--- src/rtl/matcher_result_collector_if.sv ---
// Filter result bus, record stream and window status seen by the matcher result collector.
// master = filter/readout environment, slave = collector.
interface matcher_result_collector_if #(
  parameter int INPUT_STREAM_WIDTH = 512,
  parameter int DATA_WIDTH         = 24,
  parameter int COUNT_WIDTH        = 16
);
  localparam int MASK_W   = INPUT_STREAM_WIDTH / 8;
  localparam int OFFSET_W = $clog2(MASK_W);

  logic [MASK_W-1:0]      filter_result;
  logic [DATA_WIDTH-1:0]  filter_result_data;
  logic                   filter_result_valid;
  logic                   filter_result_done;
  logic                   filter_result_reset;

  logic                   rec_valid;
  logic                   rec_ready;
  logic [OFFSET_W-1:0]    rec_offset;
  logic [DATA_WIDTH-1:0]  rec_data;

  logic                   window_done;
  logic [COUNT_WIDTH-1:0] window_count;
  logic                   busy;

  modport master (
    output filter_result, filter_result_data, filter_result_valid, filter_result_done,
    output rec_ready,
    input  filter_result_reset, rec_valid, rec_offset, rec_data,
    input  window_done, window_count, busy
  );

  modport slave (
    input  filter_result, filter_result_data, filter_result_valid, filter_result_done,
    input  rec_ready,
    output filter_result_reset, rec_valid, rec_offset, rec_data,
    output window_done, window_count, busy
  );
endinterface

--- src/rtl/matcher_result_collector.sv ---
// Serialises filter hit masks into (offset, entry) records through a show-ahead FIFO
// and reports a per-window match count when the filter signals list exhaustion.
//
// state    | meaning
// IDLE     | waiting for a filter result or end of window
// SCAN     | pushing one record per set mask bit, lowest offset first
// ACK      | filter_result_reset high for this cycle
// WAIT_LOW | holding until the filter drops valid
// DRAIN    | waiting for FIFO empty, then one window_done per done level
module matcher_result_collector #(
  parameter int INPUT_STREAM_WIDTH = 512,
  parameter int DATA_WIDTH         = 24,
  parameter int FIFO_DEPTH         = 16,
  parameter int COUNT_WIDTH        = 16
) (
  input logic fclk,
  input logic areset,
  matcher_result_collector_if.slave bus
);
  localparam int MASK_W   = INPUT_STREAM_WIDTH / 8;
  localparam int OFFSET_W = $clog2(MASK_W);
  localparam int PTR_W    = $clog2(FIFO_DEPTH);
  localparam int CNT_W    = PTR_W + 1;
  localparam int REC_W    = OFFSET_W + DATA_WIDTH;

  typedef enum logic [2:0] {IDLE, SCAN, ACK, WAIT_LOW, DRAIN} state_t;

  state_t                 state;
  logic [MASK_W-1:0]      mask;
  logic [DATA_WIDTH-1:0]  data;
  logic [COUNT_WIDTH-1:0] match_cnt;
  logic                   reported;
  logic                   window_done_r;
  logic [COUNT_WIDTH-1:0] window_count_r;

  logic [REC_W-1:0]       mem [FIFO_DEPTH];
  logic [PTR_W-1:0]       wr_ptr;
  logic [PTR_W-1:0]       rd_ptr;
  logic [CNT_W-1:0]       fifo_cnt;
  logic [REC_W-1:0]       head;
  logic                   fifo_full;
  logic                   fifo_empty;
  logic                   push;
  logic                   pop;
  logic [OFFSET_W-1:0]    low_idx;

  // Descending scan so the last hit written is the lowest set bit.
  always_comb begin
    low_idx = '0;
    for (int i = MASK_W - 1; i >= 0; i--) begin
      if (mask[i]) low_idx = OFFSET_W'(i);
    end
  end

  assign fifo_full  = (fifo_cnt == CNT_W'(FIFO_DEPTH));
  assign fifo_empty = (fifo_cnt == '0);
  // Push is gated on the registered count only, so a same-cycle pop never frees a slot.
  assign push       = (state == SCAN) && (mask != '0) && !fifo_full;
  assign pop        = !fifo_empty && bus.rec_ready;
  assign head       = mem[rd_ptr];

  always_ff @(posedge fclk or posedge areset) begin
    if (areset) begin
      wr_ptr   <= '0;
      rd_ptr   <= '0;
      fifo_cnt <= '0;
    end else begin
      if (push) wr_ptr <= wr_ptr + 1'b1;
      if (pop)  rd_ptr <= rd_ptr + 1'b1;
      if (push && !pop)      fifo_cnt <= fifo_cnt + 1'b1;
      else if (pop && !push) fifo_cnt <= fifo_cnt - 1'b1;
    end
  end

  always_ff @(posedge fclk) begin
    if (push) mem[wr_ptr] <= {low_idx, data};
  end

  always_ff @(posedge fclk or posedge areset) begin
    if (areset) begin
      state          <= IDLE;
      mask           <= '0;
      data           <= '0;
      match_cnt      <= '0;
      reported       <= 1'b0;
      window_done_r  <= 1'b0;
      window_count_r <= '0;
    end else begin
      window_done_r <= 1'b0;
      case (state)
        IDLE: begin
          if (bus.filter_result_valid) begin
            mask  <= bus.filter_result;
            data  <= bus.filter_result_data;
            state <= SCAN;
          end else if (bus.filter_result_done) begin
            reported <= 1'b0;
            state    <= DRAIN;
          end
        end
        SCAN: begin
          if (mask == '0) begin
            state <= ACK;
          end else if (push) begin
            mask <= mask & (mask - 1'b1);
            if (match_cnt != '1) match_cnt <= match_cnt + 1'b1;
          end
        end
        ACK: state <= WAIT_LOW;
        WAIT_LOW: begin
          if (!bus.filter_result_valid) state <= IDLE;
        end
        DRAIN: begin
          if (fifo_empty) begin
            if (!reported) begin
              window_done_r  <= 1'b1;
              window_count_r <= match_cnt;
              match_cnt      <= '0;
              reported       <= 1'b1;
            end
            if (!bus.filter_result_done) state <= IDLE;
          end
        end
        default: state <= IDLE;
      endcase
    end
  end

  assign bus.filter_result_reset = (state == ACK);
  assign bus.busy                = (state != IDLE);
  assign bus.window_done         = window_done_r;
  assign bus.window_count        = window_count_r;
  assign bus.rec_valid           = !fifo_empty;
  // Head is masked to zero while empty so the outputs read 0 out of reset.
  assign bus.rec_offset          = fifo_empty ? '0 : head[REC_W-1:DATA_WIDTH];
  assign bus.rec_data            = fifo_empty ? '0 : head[DATA_WIDTH-1:0];
endmodule

--- src/flat_wrapper.sv ---
// flat-port wrapper written by rule: the top's interface ports become plain ports
module matcher_result_collector_flat 
#(
  parameter int INPUT_STREAM_WIDTH = 512,
  parameter int DATA_WIDTH         = 24,
  parameter int FIFO_DEPTH         = 16,
  parameter int COUNT_WIDTH        = 16
)
  (fclk, areset, bus_filter_result, bus_filter_result_data, bus_filter_result_valid, bus_filter_result_done, bus_rec_ready, bus_filter_result_reset, bus_rec_valid, bus_rec_offset, bus_rec_data, bus_window_done, bus_window_count, bus_busy);
  matcher_result_collector_if #(.INPUT_STREAM_WIDTH(INPUT_STREAM_WIDTH), .DATA_WIDTH(DATA_WIDTH), .COUNT_WIDTH(COUNT_WIDTH)) bus_i ();
  input logic fclk;
  input logic areset;
  input wire logic [$bits(bus_i.filter_result)-1:0] bus_filter_result;
  input wire logic [$bits(bus_i.filter_result_data)-1:0] bus_filter_result_data;
  input wire logic [$bits(bus_i.filter_result_valid)-1:0] bus_filter_result_valid;
  input wire logic [$bits(bus_i.filter_result_done)-1:0] bus_filter_result_done;
  input wire logic [$bits(bus_i.rec_ready)-1:0] bus_rec_ready;
  output wire logic [$bits(bus_i.filter_result_reset)-1:0] bus_filter_result_reset;
  output wire logic [$bits(bus_i.rec_valid)-1:0] bus_rec_valid;
  output wire logic [$bits(bus_i.rec_offset)-1:0] bus_rec_offset;
  output wire logic [$bits(bus_i.rec_data)-1:0] bus_rec_data;
  output wire logic [$bits(bus_i.window_done)-1:0] bus_window_done;
  output wire logic [$bits(bus_i.window_count)-1:0] bus_window_count;
  output wire logic [$bits(bus_i.busy)-1:0] bus_busy;
  assign bus_i.filter_result = bus_filter_result;
  assign bus_i.filter_result_data = bus_filter_result_data;
  assign bus_i.filter_result_valid = bus_filter_result_valid;
  assign bus_i.filter_result_done = bus_filter_result_done;
  assign bus_i.rec_ready = bus_rec_ready;
  assign bus_filter_result_reset = bus_i.filter_result_reset;
  assign bus_rec_valid = bus_i.rec_valid;
  assign bus_rec_offset = bus_i.rec_offset;
  assign bus_rec_data = bus_i.rec_data;
  assign bus_window_done = bus_i.window_done;
  assign bus_window_count = bus_i.window_count;
  assign bus_busy = bus_i.busy;
  matcher_result_collector #(.INPUT_STREAM_WIDTH(INPUT_STREAM_WIDTH), .DATA_WIDTH(DATA_WIDTH), .FIFO_DEPTH(FIFO_DEPTH), .COUNT_WIDTH(COUNT_WIDTH)) u_core (.fclk(fclk), .areset(areset), .bus(bus_i));
endmodule
--- config.mk ---
export PLATFORM = ihp-sg13g2
export DESIGN_NAME = matcher_result_collector_flat
export DESIGN_NICKNAME = d
export VERILOG_FILES = /design/src/rtl/matcher_result_collector_if.sv /design/src/rtl/matcher_result_collector.sv /design/src/flat_wrapper.sv
export SDC_FILE = /design/constraint.sdc
export NUM_CORES = 1
export LEC_CHECK = 0
export ABC_AREA = 1
export BUFFER_PORTS_ARGS = -buffer_cell sg13g2_buf_2
export CAP_MARGIN = 30
export CORE_UTILIZATION = 45
export DETAILED_ROUTE_END_ITERATION = 10
export SYNTH_ARGS = -nofsm -noshare
export SYNTH_HDL_FRONTEND = slang
export SYNTH_SLANG_ARGS = --single-unit
--- constraint.sdc ---
create_clock -name fclk -period 3.73 [get_ports fclk]
set_input_delay 0.373 -clock fclk [delete_from_list [all_inputs] [get_ports fclk]]
set_output_delay 0.373 -clock fclk [all_outputs]
set_load 0.02 [all_outputs]
Yosys cells after proc, flatten, opt, wreduce, memory -nomap -nowiden --
Memory sizes are Yosys's and may differ from the RTL's. Cells that the tools add are included. W data, S select, Z words.
Operators by class: add/sub/neg operators 6, multipliers 0, divide/modulo/power cells 0, magnitude comparators 0, eq/ne operators 18, shift-type cells 0, mux-type cells 94, bitwise gates (word level) 2, reductions and logical operators 24
Operators by type and width (count):
- $mux W6 | 65
- $mux W64 | 3
- $pmux W64 S2 | 1
- $mux W16 | 5
- $and A64 B64 Y64 | 1
- $logic_not A64 Y1 | 1
- $reduce_bool A64 Y1 | 1
- $sub A64 B1 Y64 const B | 1
- $pmux W16 S2 | 1
- $mux W24 | 1
- $mux W3 | 6
- $ne A2 B2 Y1 const B | 9
- $add A16 B1 Y16 const B | 1
- $ne A16 B16 Y1 const B | 1
- $pmux W3 S5 | 1
- $mux W5 | 2
- $add A4 B1 Y4 const B | 2
- $mux W1 | 8
- $reduce_and A4 Y1 | 2
- $reduce_bool A2 Y1 | 4
- $eq A3 B2 Y1 const B | 2
- $reduce_and A6 Y1 | 1
- $add A5 B1 Y5 const B | 1
- $eq A5 B5 Y1 const B | 1
- 15 further kinds | 23
Storage, ports and cells: flip-flop bits (word level) 138, latch bits 0, RAM bits 480, memory bits (read-only) 0, output and inout port bits 50, word-level logic and storage cells 155, memories 1
Memory list:
- u_core.mem | words 16, width 30, read ports 1, clocked after memory_dff 0, wr ports 1, line matcher_result_collector.sv:36 | logic [REC_W-1:0] mem [FIFO_DEPTH];

Logic depth before layout (Yosys ltp) --
Gate-level depths: netlist of run 1.
depth in word-level cells 64, gate-level depth with buffers 67

Worst setup path before layout of run 1 --
OpenSTA, ideal clock, no wires.
path type reg-to-reg, start point register u_core.mask[62], end point memory u_core.mem[10][24] in the netlist's numbering, library setup time 119 ps, data arrival time 2682 ps, slack 928 ps, stages on the path, launching flop included 68, buffers on the path 2, cell sequence dfrbpq_1 inv_4 nand2_2 nand2_2 nand2_2 nand2_2 nand2_2 nand2_2 nand2_2 nand2_2 nand2_2 nand2_2 nand2_2 nand2_2 nand2_2 nand2_2 nand2_2 nand2_2 (+32 left out) nand2_2 nand2_2 nand2_2 nand2_2 nand2_2 nand2_2 nand2_2 nand2_2 nand2_2 nand2_2 nand2_2 nand2_2 nand2_2 nand2_2 buf_8 buf_16 nand3_1 nand2_1
On the way: word-level cells in the longest chain between the ends 63, elaborated cells on any way between the ends 68, those cells by class mux: 65; reduce/logical: 3
Ends and longest elaborated chain:
- start: declaration | line matcher_result_collector.sv:29 | logic [MASK_W-1:0] mask;
- start signal: assignment | line matcher_result_collector.sv:93 | mask <= bus.filter_result;
- start signal: assignment | line matcher_result_collector.sv:105 | mask <= mask & (mask - 1'b1);
- $mux W6 (63 in a row) | line matcher_result_collector.sv:51 | if (mask[i]) low_idx = OFFSET_W'(i);
- end: declaration | line matcher_result_collector.sv:36
Several ways; a longest one is shown, not always the timed one.

Worst setup path in the final report of run 1 --
start point register u_core.mask[62], end point memory u_core.mem[8][24] in the netlist's numbering
The elaborated chain is that of the path after synthesis.

==> results.py, run 1 <==
metrics = {
    "outcome": {
        "status": "complete, but fails checks",
        "violations": "fanout limit",
    },
    "cells_and_area": {
        "regArea_um2": 30300,
        "final_common_cell": "nand2_1",
        "fill_cells": 6720,
        "multi_input_area_um2": 20400,
        "layout.nets": 4384,
        "syn2layout_area_growth_pct": 18.2,
        "instances_no_fill": 4292,
        "drive_above_1_share_pct": 8.62,
        "layout_common_cells": "664 x nand2_1, 618 x dfrbpq_1, 548 x o21ai_1",
        "n_antenna_cell": 0,
    },
    "synth": {
        "synth_compound_area_share_pct": 14.5,
        "synth.top_cell.area_share_pct": 55.9,
        "yosysSeqAreaShare_pct": 55.9,
        "synthCells": 3456,
        "ys_seq_elements": 618,
        "synthSimpleGateAreaFrac_pct": 22.3,
        "synth_area_per_cell_um2": 15.7,
        "synth_xor_area_share_pct": 0.321,
        "synth_comb_area_leader": "simple AND/OR/NAND/NOR gates",
        "synthDominantAreaCellType": "dfrbpq_1",
        "ys_types": 31,
        "synth_mux_area_share_pct": 0.469,
        "synth.area.top_cells": "dfrbpq_1 56%, o21ai_1 9.2%, nand2_1 8.9%",
        "syn_area_um2": 54200,
        "ys.flop_type": "dfrbpq_1",
        "ys_warn_count": 1,
    },
    "floorplan": {
        "core-area_um2": 119000,
        "fp.dieH_um": 382,
        "die-width_um": 382,
        "num_io_pins": 143,
        "tapCellCount": 0,
        "rows": 91,
        "die_area_um2": 146000,
        "initial_core_util_pct": 45.5,
    },
    "sta": {
        "max_slew_margin_pct": 82.5,
        "timing.final.crit_share_pct": 84.6,
        "grt_setup_unrepaired": "no",
        "max_freq_mhz": 317,
        "report.final.slew_viol_count": 0,
        "worst_pin_slew_ns": 0.439,
        "setup_tns_ns": 0,
        "setup_viol": 0,
        "min_period_ns": 3.16,
        "fin_ws_ns": 0.573,
        "finalClockSkew_ns": 0.0157,
        "hold_viol": 0,
        "drv_fanout": 1,
    },
    "clock_tree": {
        "cts_tree": "done",
        "clk_latency_ns": 0.35,
        "cts-root-buf": "buf_16",
        "ctsResizeCount": 0,
        "cts_inserted_buffers": 95,
        "cts.path.max_buffers": 3,
        "holdBufCountCts": 0,
        "post-cts-setup-buffers": 0,
        "path_clk_slew_ns": 0.02,
        "cts.sinks": 618,
        "htreeDepth": 4,
    },
    "grt": {
        "grt_pass1_wl_um": 171000,
        "grt_usage_pct": 9.71,
        "grt_pass1_vias": 25600,
        "grt_max_degree": 17,
        "grt_antenna_before_repair": 0,
        "grt_overflow": 0,
    },
    "detailed_routing": {
        "drtAntennaViolNets": 0,
        "routed_via_density": 5.75,
        "firstDrtPassIters": 5,
        "drt_drc_violations_left": 0,
        "wirelength_um": 110000,
        "dr_total_vias": 24700,
        "wl_per_cell_um": 25.7,
        "drtIter0Drc": 1117,
    },
    "worst_setup_path": {
        "arrival_ns": 3.37,
        "critical_path_peak_fanout": 8,
        "r2r_setup_slack_ns": 0.57,
        "critical_path.slowest_cell": "dfrbpq_1",
        "end_kind": "register",
        "crit_start": "u_core.mask[62]",
        "path_buf_inv": 2,
        "regToRegStartpoint": "u_core.mask[62]",
        "path_common_cell": "nand2_2",
        "start_kind": "register",
        "max_stage_delay_ns": 0.21,
        "crit_family": "simple AND/OR/NAND/NOR gates",
        "worstPathRequired_ns": 3.94,
        "worstSetupPathType": "reg -> reg",
    },
    "power": {
        "ir_drop_v": 0.0182,
        "total_power_w": 0.0265,
        "leakagePower_nw": 3770,
        "power.density_nw_per_um2": 414,
    },
    "placement": {
        "dpl.cell_count": 4194,
        "dp_hpwl_um": 82800,
        "gp_congestion": 0.506,
        "pre_cts_ws_ns": 0.624,
        "io_buffers": 142,
    },
    "min_path": {
        "min_path_type": "in -> reg",
        "min_from": "bus_filter_result[30]",
    },
    "run": {
        "maxCapViolCount": 0,
    },
}
per-stage QoR:
stage	utilization [%]	hold slack, ns	area [um2]
2_1_floorplan	-	0.264	57700
3_3_place_gp	50.0	0.274	59600
3_5_place_dp	50.0	0.278	59600
4_1_cts	53.7	0.122	64100
5_1_grt	53.7	0.0908	64100
6_report	53.7	0.194	64100
synthesized netlist by cell type, types with 28 or more instances:
cell type,instances
a22oi_1,59
a21oi_1,231
nand2_2,64
o21ai_1,548
inv_1,182
buf_1,245
nand3_1,334
nand2_1,664
nand2b_1,213
nor3_1,28
dfrbpq_1,618
nor2_1,119
logic make-up (layout without fill, tap and decap cells):
kind of cell	count (synthesis)	count (layout)
multiplexers	14	14
flip-flops	618	618
AO/OA/AOI/OAI	850	850
buffers and inverters	496	853
AND/OR/NAND/NOR	1465	1465
XOR/XNOR	12	12
other	1	480
where the power goes:
group | internal (W) | switching (W) | total, W
Combinational | 0.00262 | 0.00481 | 0.00743
Sequential | 0.0125 | 0.000833 | 0.0133
Clock | 0.00381 | 0.00198 | 0.00580
worst paths after layout:
check                                            to  cells past startpoint
worst max-delay path              u_core.mem[8][24]                     66
worst min-delay path                u_core.mask[30]                      3
worst max register to register    u_core.mem[8][24]                     66
worst min register to register    u_core.mem[1][19]                      2
max in group asynchronous           u_core.mask[61]                      6
min in group asynchronous       u_core.match_cnt[9]                      3
flip-flops by register name, indices dropped and copies added (netlist names):
register and count:
u_core.reported 1, u_core.match_cnt 16, u_core.mask 64, u_core.bus.window_done 1, u_core.state 3, u_core.wr_ptr 4, u_core.data 24, u_core.fifo_cnt 5
u_core.mem 480, u_core.rd_ptr 4, u_core.bus.window_count 16
cell type report:
type | instances | area share, %
sequential | 618 | 47.3
multi-input combinational | 2341 | 31.8
clock buffer | 98 | 6.94
timing repair buffer | 535 | 6.52
tie | 480 | 5.44
inverter | 220 | 2.04
worst register-to-register path: cells and delay by family, from the launching register on:
kind,cells,stage delay [ns]
buffers and inverters,2,0.22
flip-flops,1,0.21
AND/OR/NAND/NOR,64,2.47
per-layer routing:
layer   wire length (um)  track usage, %  share of wire [%]  vias up
Metal1                 -               -                  -    13100
Metal2             56100            22.6                 51    11200
Metal3             51800            16.7                 47      381
Metal4              2520          0.0486                2.3        0
Metal5                 0               0                  0        -
No activity file was read; power rests on OpenSTA's default activity.
==> run 2, diff against run 1 <==
--- a/config.mk
+++ b/config.mk
@@ -5,11 +5,12 @@
 export SDC_FILE = /design/constraint.sdc
 export NUM_CORES = 1
 export LEC_CHECK = 0
-export ABC_AREA = 1
+export ABC_AREA = 0
 export BUFFER_PORTS_ARGS = -buffer_cell sg13g2_buf_2
 export CAP_MARGIN = 30
 export CORE_UTILIZATION = 45
 export DETAILED_ROUTE_END_ITERATION = 10
+export PLACE_DENSITY = 0.66
 export SYNTH_ARGS = -nofsm -noshare
 export SYNTH_HDL_FRONTEND = slang
 export SYNTH_SLANG_ARGS = --single-unit
==> constraint.sdc (replaced) <==
create_clock -name fclk -period 2.75 [get_ports fclk]
set_input_delay 0.275 -clock fclk [delete_from_list [all_inputs] [get_ports fclk]]
set_output_delay 0.275 -clock fclk [all_outputs]
set_load 0.02 [all_outputs]
==> results.py, run 2 <==
metrics = {
    "clock_tree": {
        "clk_latency_ns": 0.35,
        "cts_inserted_buffers": 95,
        "cts.path.max_buffers": 3,
        "post-cts-setup-buffers": 0,
        "htreeDepth": 4,
        "cts.sinks": 618,
        "cts_tree": "done",
        "path_clk_slew_ns": 0.02,
        "cts-root-buf": "buf_16",
    },
    "worst_setup_path": {
        "arrival_ns": 2.65,
        "critical_path_peak_fanout": 8,
        "worstPathRequired_ns": 2.96,
        "end_kind": "register",
        "start_kind": "register",
        "worstSetupPathType": "reg -> reg",
    },
    "cells_and_area": {
        "largest-register": "u_core.mem",
        "design_area_um2": 63400,
        "fill_cells": 6310,
        "final_common_cell": "dfrbpq_1",
        "largest_reg_flops": 480,
        "drive_above_1_share_pct": 9.74,
        "n_antenna_cell": 0,
        "layout.nets": 3192,
        "syn2layout_area_growth_pct": 14.7,
        "layout_common_cells": "618 x dfrbpq_1, 480 x tiehi, 427 x mux2_1",
        "top_regs": "u_core.mem (480), u_core.mask (64), u_core.data (24)",
    },
    "sta": {
        "max_freq_mhz": 410,
        "setup_viol": 0,
        "max_slew_margin_pct": 54.4,
        "worst_pin_slew_ns": 1.14,
        "grt_setup_unrepaired": "no",
        "report.final.slew_viol_count": 0,
        "finalHoldWorstSlack_ns": 0.109,
        "finalClockSkew_ns": 0.0261,
        "hold_viol": 0,
        "min_period_ns": 2.44,
        "setup_tns_ns": 0,
        "timing.final.crit_share_pct": 88.6,
        "drv_fanout": 1,
    },
    "detailed_routing": {
        "drt_drc_violations_left": 0,
        "wl_per_cell_um": 34.0,
        "drtAntennaViolNets": 0,
        "drtIter0Drc": 1251,
        "wirelength_um": 105000,
        "dr_total_vias": 19700,
        "routed_via_density": 6.35,
        "firstDrtPassIters": 5,
    },
    "synth": {
        "ys.flop_type": "dfrbpq_1",
        "ys_types": 35,
        "ys_seq_elements": 618,
        "synth.area.top_cells": "dfrbpq_1 55%, mux2_1 14%, mux4_1 10%",
        "synthCells": 2388,
        "synth_area_per_cell_um2": 23.1,
        "netlist_top_cells_count": "618 x dfrbpq_1, 427 x mux2_1, 218 x o21ai_1, 179 x nand2_1, 159 x buf_1",
        "synthDominantAreaCellType": "dfrbpq_1",
        "synth.top_cell.area_share_pct": 54.8,
        "synth.most_common_cell": "dfrbpq_1",
        "yosysSeqAreaShare_pct": 54.8,
        "ys_warn_count": 1,
        "syn_area_um2": 55200,
    },
    "floorplan": {
        "core-area_um2": 122000,
        "num_io_pins": 143,
        "die_area_um2": 149000,
        "initial_core_util_pct": 45.4,
        "rows": 92,
        "die-width_um": 385,
        "tapCellCount": 0,
        "fp.dieH_um": 385,
    },
    "grt": {
        "use_metal4_pct": 0.0817,
        "grt_max_degree": 17,
        "metal2_usage_pct": 22.3,
        "grt_use_metal3_pct": 14.8,
        "grt_overflow": 0,
        "grt_usage_pct": 9.15,
        "grt.busiest_layer": "Metal2",
        "grt_pass1_vias": 20800,
        "grt_pass1_wl_um": 158000,
        "grt_antenna_before_repair": 1,
    },
    "power": {
        "ir_drop_v": 0.0143,
        "power.density_nw_per_um2": 647,
        "leakagePower_nw": 4110,
    },
    "min_path": {
        "min_path_type": "in -> reg",
    },
    "placement": {
        "io_buffers": 142,
        "dp_hpwl_um": 78600,
        "placed_area_um2": 58800,
        "gp_congestion": 0.508,
    },
    "outcome": {
        "status": "complete, but fails checks",
        "violations": "fanout limit",
    },
    "run": {
        "maxCapViolCount": 0,
    },
}
run 2: changes by cell type after synthesis, sizes merged, moves of 141 or more:
cell,change
mux2,+413
nand2,-549
nand2b,-197
mux4,+150
inv,-141
o21ai,-330
nand3,-316
a21oi,-177
run 2: critical path: stages (launching register included):
cell and delay [ns]:
dfrbpq_1 0.20, inv_1 0.12, nand3b_1 0.16, a21oi_1 0.21
buf_1 0.21, buf_1 0.18, nand4_1 0.69, buf_1 0.35
mux2_1 0.19
run 2: layout make-up:
cell class	instances	area (um2)	share of cell area, %
flip-flops and latches	618	30300	47.8
multi-input cells	1379	21000	33.1
clock buffers	98	4450	7.01
repair buffers	446	3770	5.95
tie cells	480	3480	5.50
inverters	79	432	0.681
run 2: path summary, 6_finish.rpt:
path | start | to | slack [ns] | depth (start not counted)
setup / recovery | u_core.state[1] | u_core.mem[12][5] | 0.31 | 8
min in group asynchronous | areset | u_core.data[15] | 0.36 | 2
hold reg to reg | u_core.mem[0][28] | u_core.mem[0][28] | 0.28 | 2
max in group asynchronous | areset | u_core.rd_ptr[0] | 1.57 | 5
setup reg to reg | u_core.state[1] | u_core.mem[12][5] | 0.31 | 8
hold / removal | bus_filter_result[59] | u_core.mask[59] | 0.11 | 3
run 2: routing by layer:
metal	vias to the layer above	routed length [um]	share of wire, %
Metal5	-	128	0.12
Metal4	15	2750	2.6
Metal3	413	47000	45
Metal2	9188	55500	53
Metal1	10100	-	-
run 2: power breakdown:
part	internal, W	total, W	switching, W
sequential	0.0175	0.0192	0.00164
combinational	0.00697	0.0140	0.00701
clock	0.00517	0.00785	0.00267
run 2: cells by family after synthesis:
kind of cell | share of synthesized area (%)
compound gates | 5.29
other cells | 0.0131
mux | 24.4
xor+xnor | 0.315
simple gates | 8.00
buf+inv | 7.20
flops | 54.8
run 2: stage by stage:
stage          worst slack (ns)  power (W)  util (%)  std cells
6_report                  0.313     0.0410      52.1       3100
4_1_cts                   0.318     0.0411      52.0       3091
2_1_floorplan              1.06     0.0293         -       2867
3_3_place_gp              0.436     0.0329      48.3       2993
5_1_grt                   0.148     0.0429      52.1       3100
3_5_place_dp              0.359     0.0332      48.3       2993
run 2: timing repair:
action                    CTS  global route
gates resized for setup     0             0
hold buffers                0             9
hold endpoints to repair    0             9
==> run 3, diff against run 2 <==
--- a/config.mk
+++ b/config.mk
@@ -11,6 +11,7 @@
 export CORE_UTILIZATION = 45
 export DETAILED_ROUTE_END_ITERATION = 10
 export PLACE_DENSITY = 0.66
+export RECOVER_POWER = 50
 export SYNTH_ARGS = -nofsm -noshare
 export SYNTH_HDL_FRONTEND = slang
 export SYNTH_SLANG_ARGS = --single-unit
==> constraint.sdc (replaced) <==
create_clock -name fclk -period 2.75 [get_ports fclk]
set_input_delay 0.55 -clock fclk [delete_from_list [all_inputs] [get_ports fclk]]
set_output_delay 0.55 -clock fclk [all_outputs]
set_load 0.02 [all_outputs]
==> results.py, run 3 (synthesis gave the netlist of run 2 again) <==
metrics = {
    "floorplan": {
        "num_io_pins": 143,
        "core-area_um2": 122000,
        "die-width_um": 385,
        "initial_core_util_pct": 45.4,
        "rows": 92,
        "fp.dieH_um": 385,
        "tapCellCount": 0,
        "die_area_um2": 149000,
    },
    "clock_tree": {
        "path_clk_slew_ns": 0.02,
        "cts_tree": "done",
        "post-cts-setup-buffers": 0,
        "cts.sinks": 618,
        "cts.path.max_buffers": 3,
        "ctsResizeCount": 0,
        "cts-root-buf": "buf_16",
        "cts_inserted_buffers": 95,
        "htreeDepth": 4,
        "clk_latency_ns": 0.34,
        "holdBufCountCts": 0,
    },
    "grt": {
        "grt_usage_pct": 9.05,
        "grt_max_degree": 17,
        "grt_antenna_before_repair": 1,
        "grt_overflow": 0,
        "grt_pass1_wl_um": 157000,
        "grt_pass1_vias": 21000,
    },
    "worst_setup_path": {
        "path_buf_inv": 4,
        "path_common_cell": "buf_1",
        "worstSetupPathType": "reg -> reg",
        "arrival_ns": 2.76,
        "max_stage_delay_ns": 0.41,
        "end_kind": "register",
        "start_kind": "register",
        "crit_family": "simple AND/OR/NAND/NOR gates",
        "critical_path.slowest_cell": "nor4_1",
        "path_cells": "nor4_1, nand4_1, or4_1, buf_1, buf_1, nand4_1, buf_1, buf_2, mux2_1",
        "worstPathRequired_ns": 2.96,
        "critical_path_peak_fanout": 8,
    },
    "sta": {
        "finalHoldWorstSlack_ns": 0.284,
        "setup_viol": 0,
        "setup_tns_ns": 0,
        "report.final.slew_viol_count": 0,
        "min_period_ns": 2.56,
        "worst_pin_slew_ns": 1.03,
        "max_slew_margin_pct": 58.8,
        "drv_fanout": 1,
        "timing.final.crit_share_pct": 92.9,
        "grt_setup_unrepaired": "no",
        "hold_viol": 0,
        "max_freq_mhz": 391,
        "finalClockSkew_ns": 0.0148,
    },
    "cells_and_area": {
        "top_regs": "u_core.mem (480), u_core.mask (64), u_core.data (24)",
        "final_common_cell": "dfrbpq_1",
        "n_antenna_cell": 0,
        "multi_input_area_um2": 21000,
        "layout.nets": 3181,
        "layout_common_cells": "618 x dfrbpq_1, 480 x tiehi, 427 x mux2_1",
        "fill_cells": 6375,
        "largest-register": "u_core.mem",
        "drive_above_1_share_pct": 9.16,
        "largest_reg_flops": 480,
        "syn2layout_area_growth_pct": 14.3,
        "regArea_um2": 30300,
    },
    "detailed_routing": {
        "drt_drc_violations_left": 0,
        "drtAntennaViolNets": 0,
        "routed_via_density": 6.37,
        "dr_total_vias": 19700,
        "drtIter0Drc": 1145,
        "wirelength_um": 105000,
        "firstDrtPassIters": 5,
        "wl_per_cell_um": 33.9,
    },
    "power": {
        "power.density_nw_per_um2": 648,
        "leakagePower_nw": 4110,
        "ir_drop_v": 0.0102,
    },
    "placement": {
        "dp_hpwl_um": 77900,
        "io_buffers": 142,
        "gp_congestion": 0.515,
    },
    "outcome": {
        "violations": "fanout limit",
        "status": "complete, but fails checks",
    },
    "run": {
        "maxCapViolCount": 0,
    },
    "min_path": {
        "min_path_type": "reg -> reg",
    },
}
[run 3: cell types whose count changed in the layout (fill, tap and decap cells not counted), sizes merged]
| cell | change |
|---|---|
| buf | -2 |
| dlygate4sd3 | -9 |
[run 3: power breakdown]
group	internal (W)	switching (W)
Combinational	0.00695	0.00694
Clock	0.00517	0.00268
Sequential	0.0175	0.00166
[run 3: routing by layer]
| layer | global-route usage (%) | up-vias | wire, um |
|---|---|---|---|
| Metal3 | 14.9 | 327 | 47800 |
| Metal4 | 0.00563 | 4 | 1870 |
| Metal1 | - | 10000 | - |
| Metal2 | 21.9 | 9308 | 55100 |
| Metal5 | 0 | - | 18 |
[run 3: worst paths after layout]
check | start | endpoint | slack (ns) | cells after the start
max | u_core.mask[0] | u_core.mem[2][8] | 0.19 | 9
min | u_core.mem[1][26] | u_core.mem[1][26] | 0.28 | 2
max reg2reg | u_core.mask[0] | u_core.mem[2][8] | 0.19 | 9
min reg2reg | u_core.mem[1][26] | u_core.mem[1][26] | 0.28 | 2
max in group asynchronous | areset | u_core.mask[58] | 1.38 | 5
min in group asynchronous | areset | u_core.match_cnt[12] | 0.78 | 3
[run 3: cell type report]
| class | instances | area share, % |
|---|---|---|
| sequential | 618 | 47.9 |
| multi-input combinational | 1379 | 33.2 |
| clock buffer | 98 | 7.04 |
| timing repair buffer | 435 | 5.64 |
| tie | 480 | 5.52 |
| inverter | 79 | 0.681 |
[run 3: stage by stage]
stage	util [%]	worst slack (ns)	std cells	power (W)	area (um2)
floorplan	-	0.788	2867	0.0293	58700
global route	51.9	0.0548	3089	0.0428	63200
CTS	52.0	0.122	3089	0.0411	63200
detailed placement	48.3	0.281	2991	0.0332	58800
global placement	48.3	0.284	2991	0.0329	58800
finish	51.9	0.194	3089	0.0409	63200
[run 3: tightest hold or removal path, stage by stage (launching register included)]
cell      delay [ns]
dfrbpq_1        0.17
nand2_1         0.04
o21ai_1         0.04
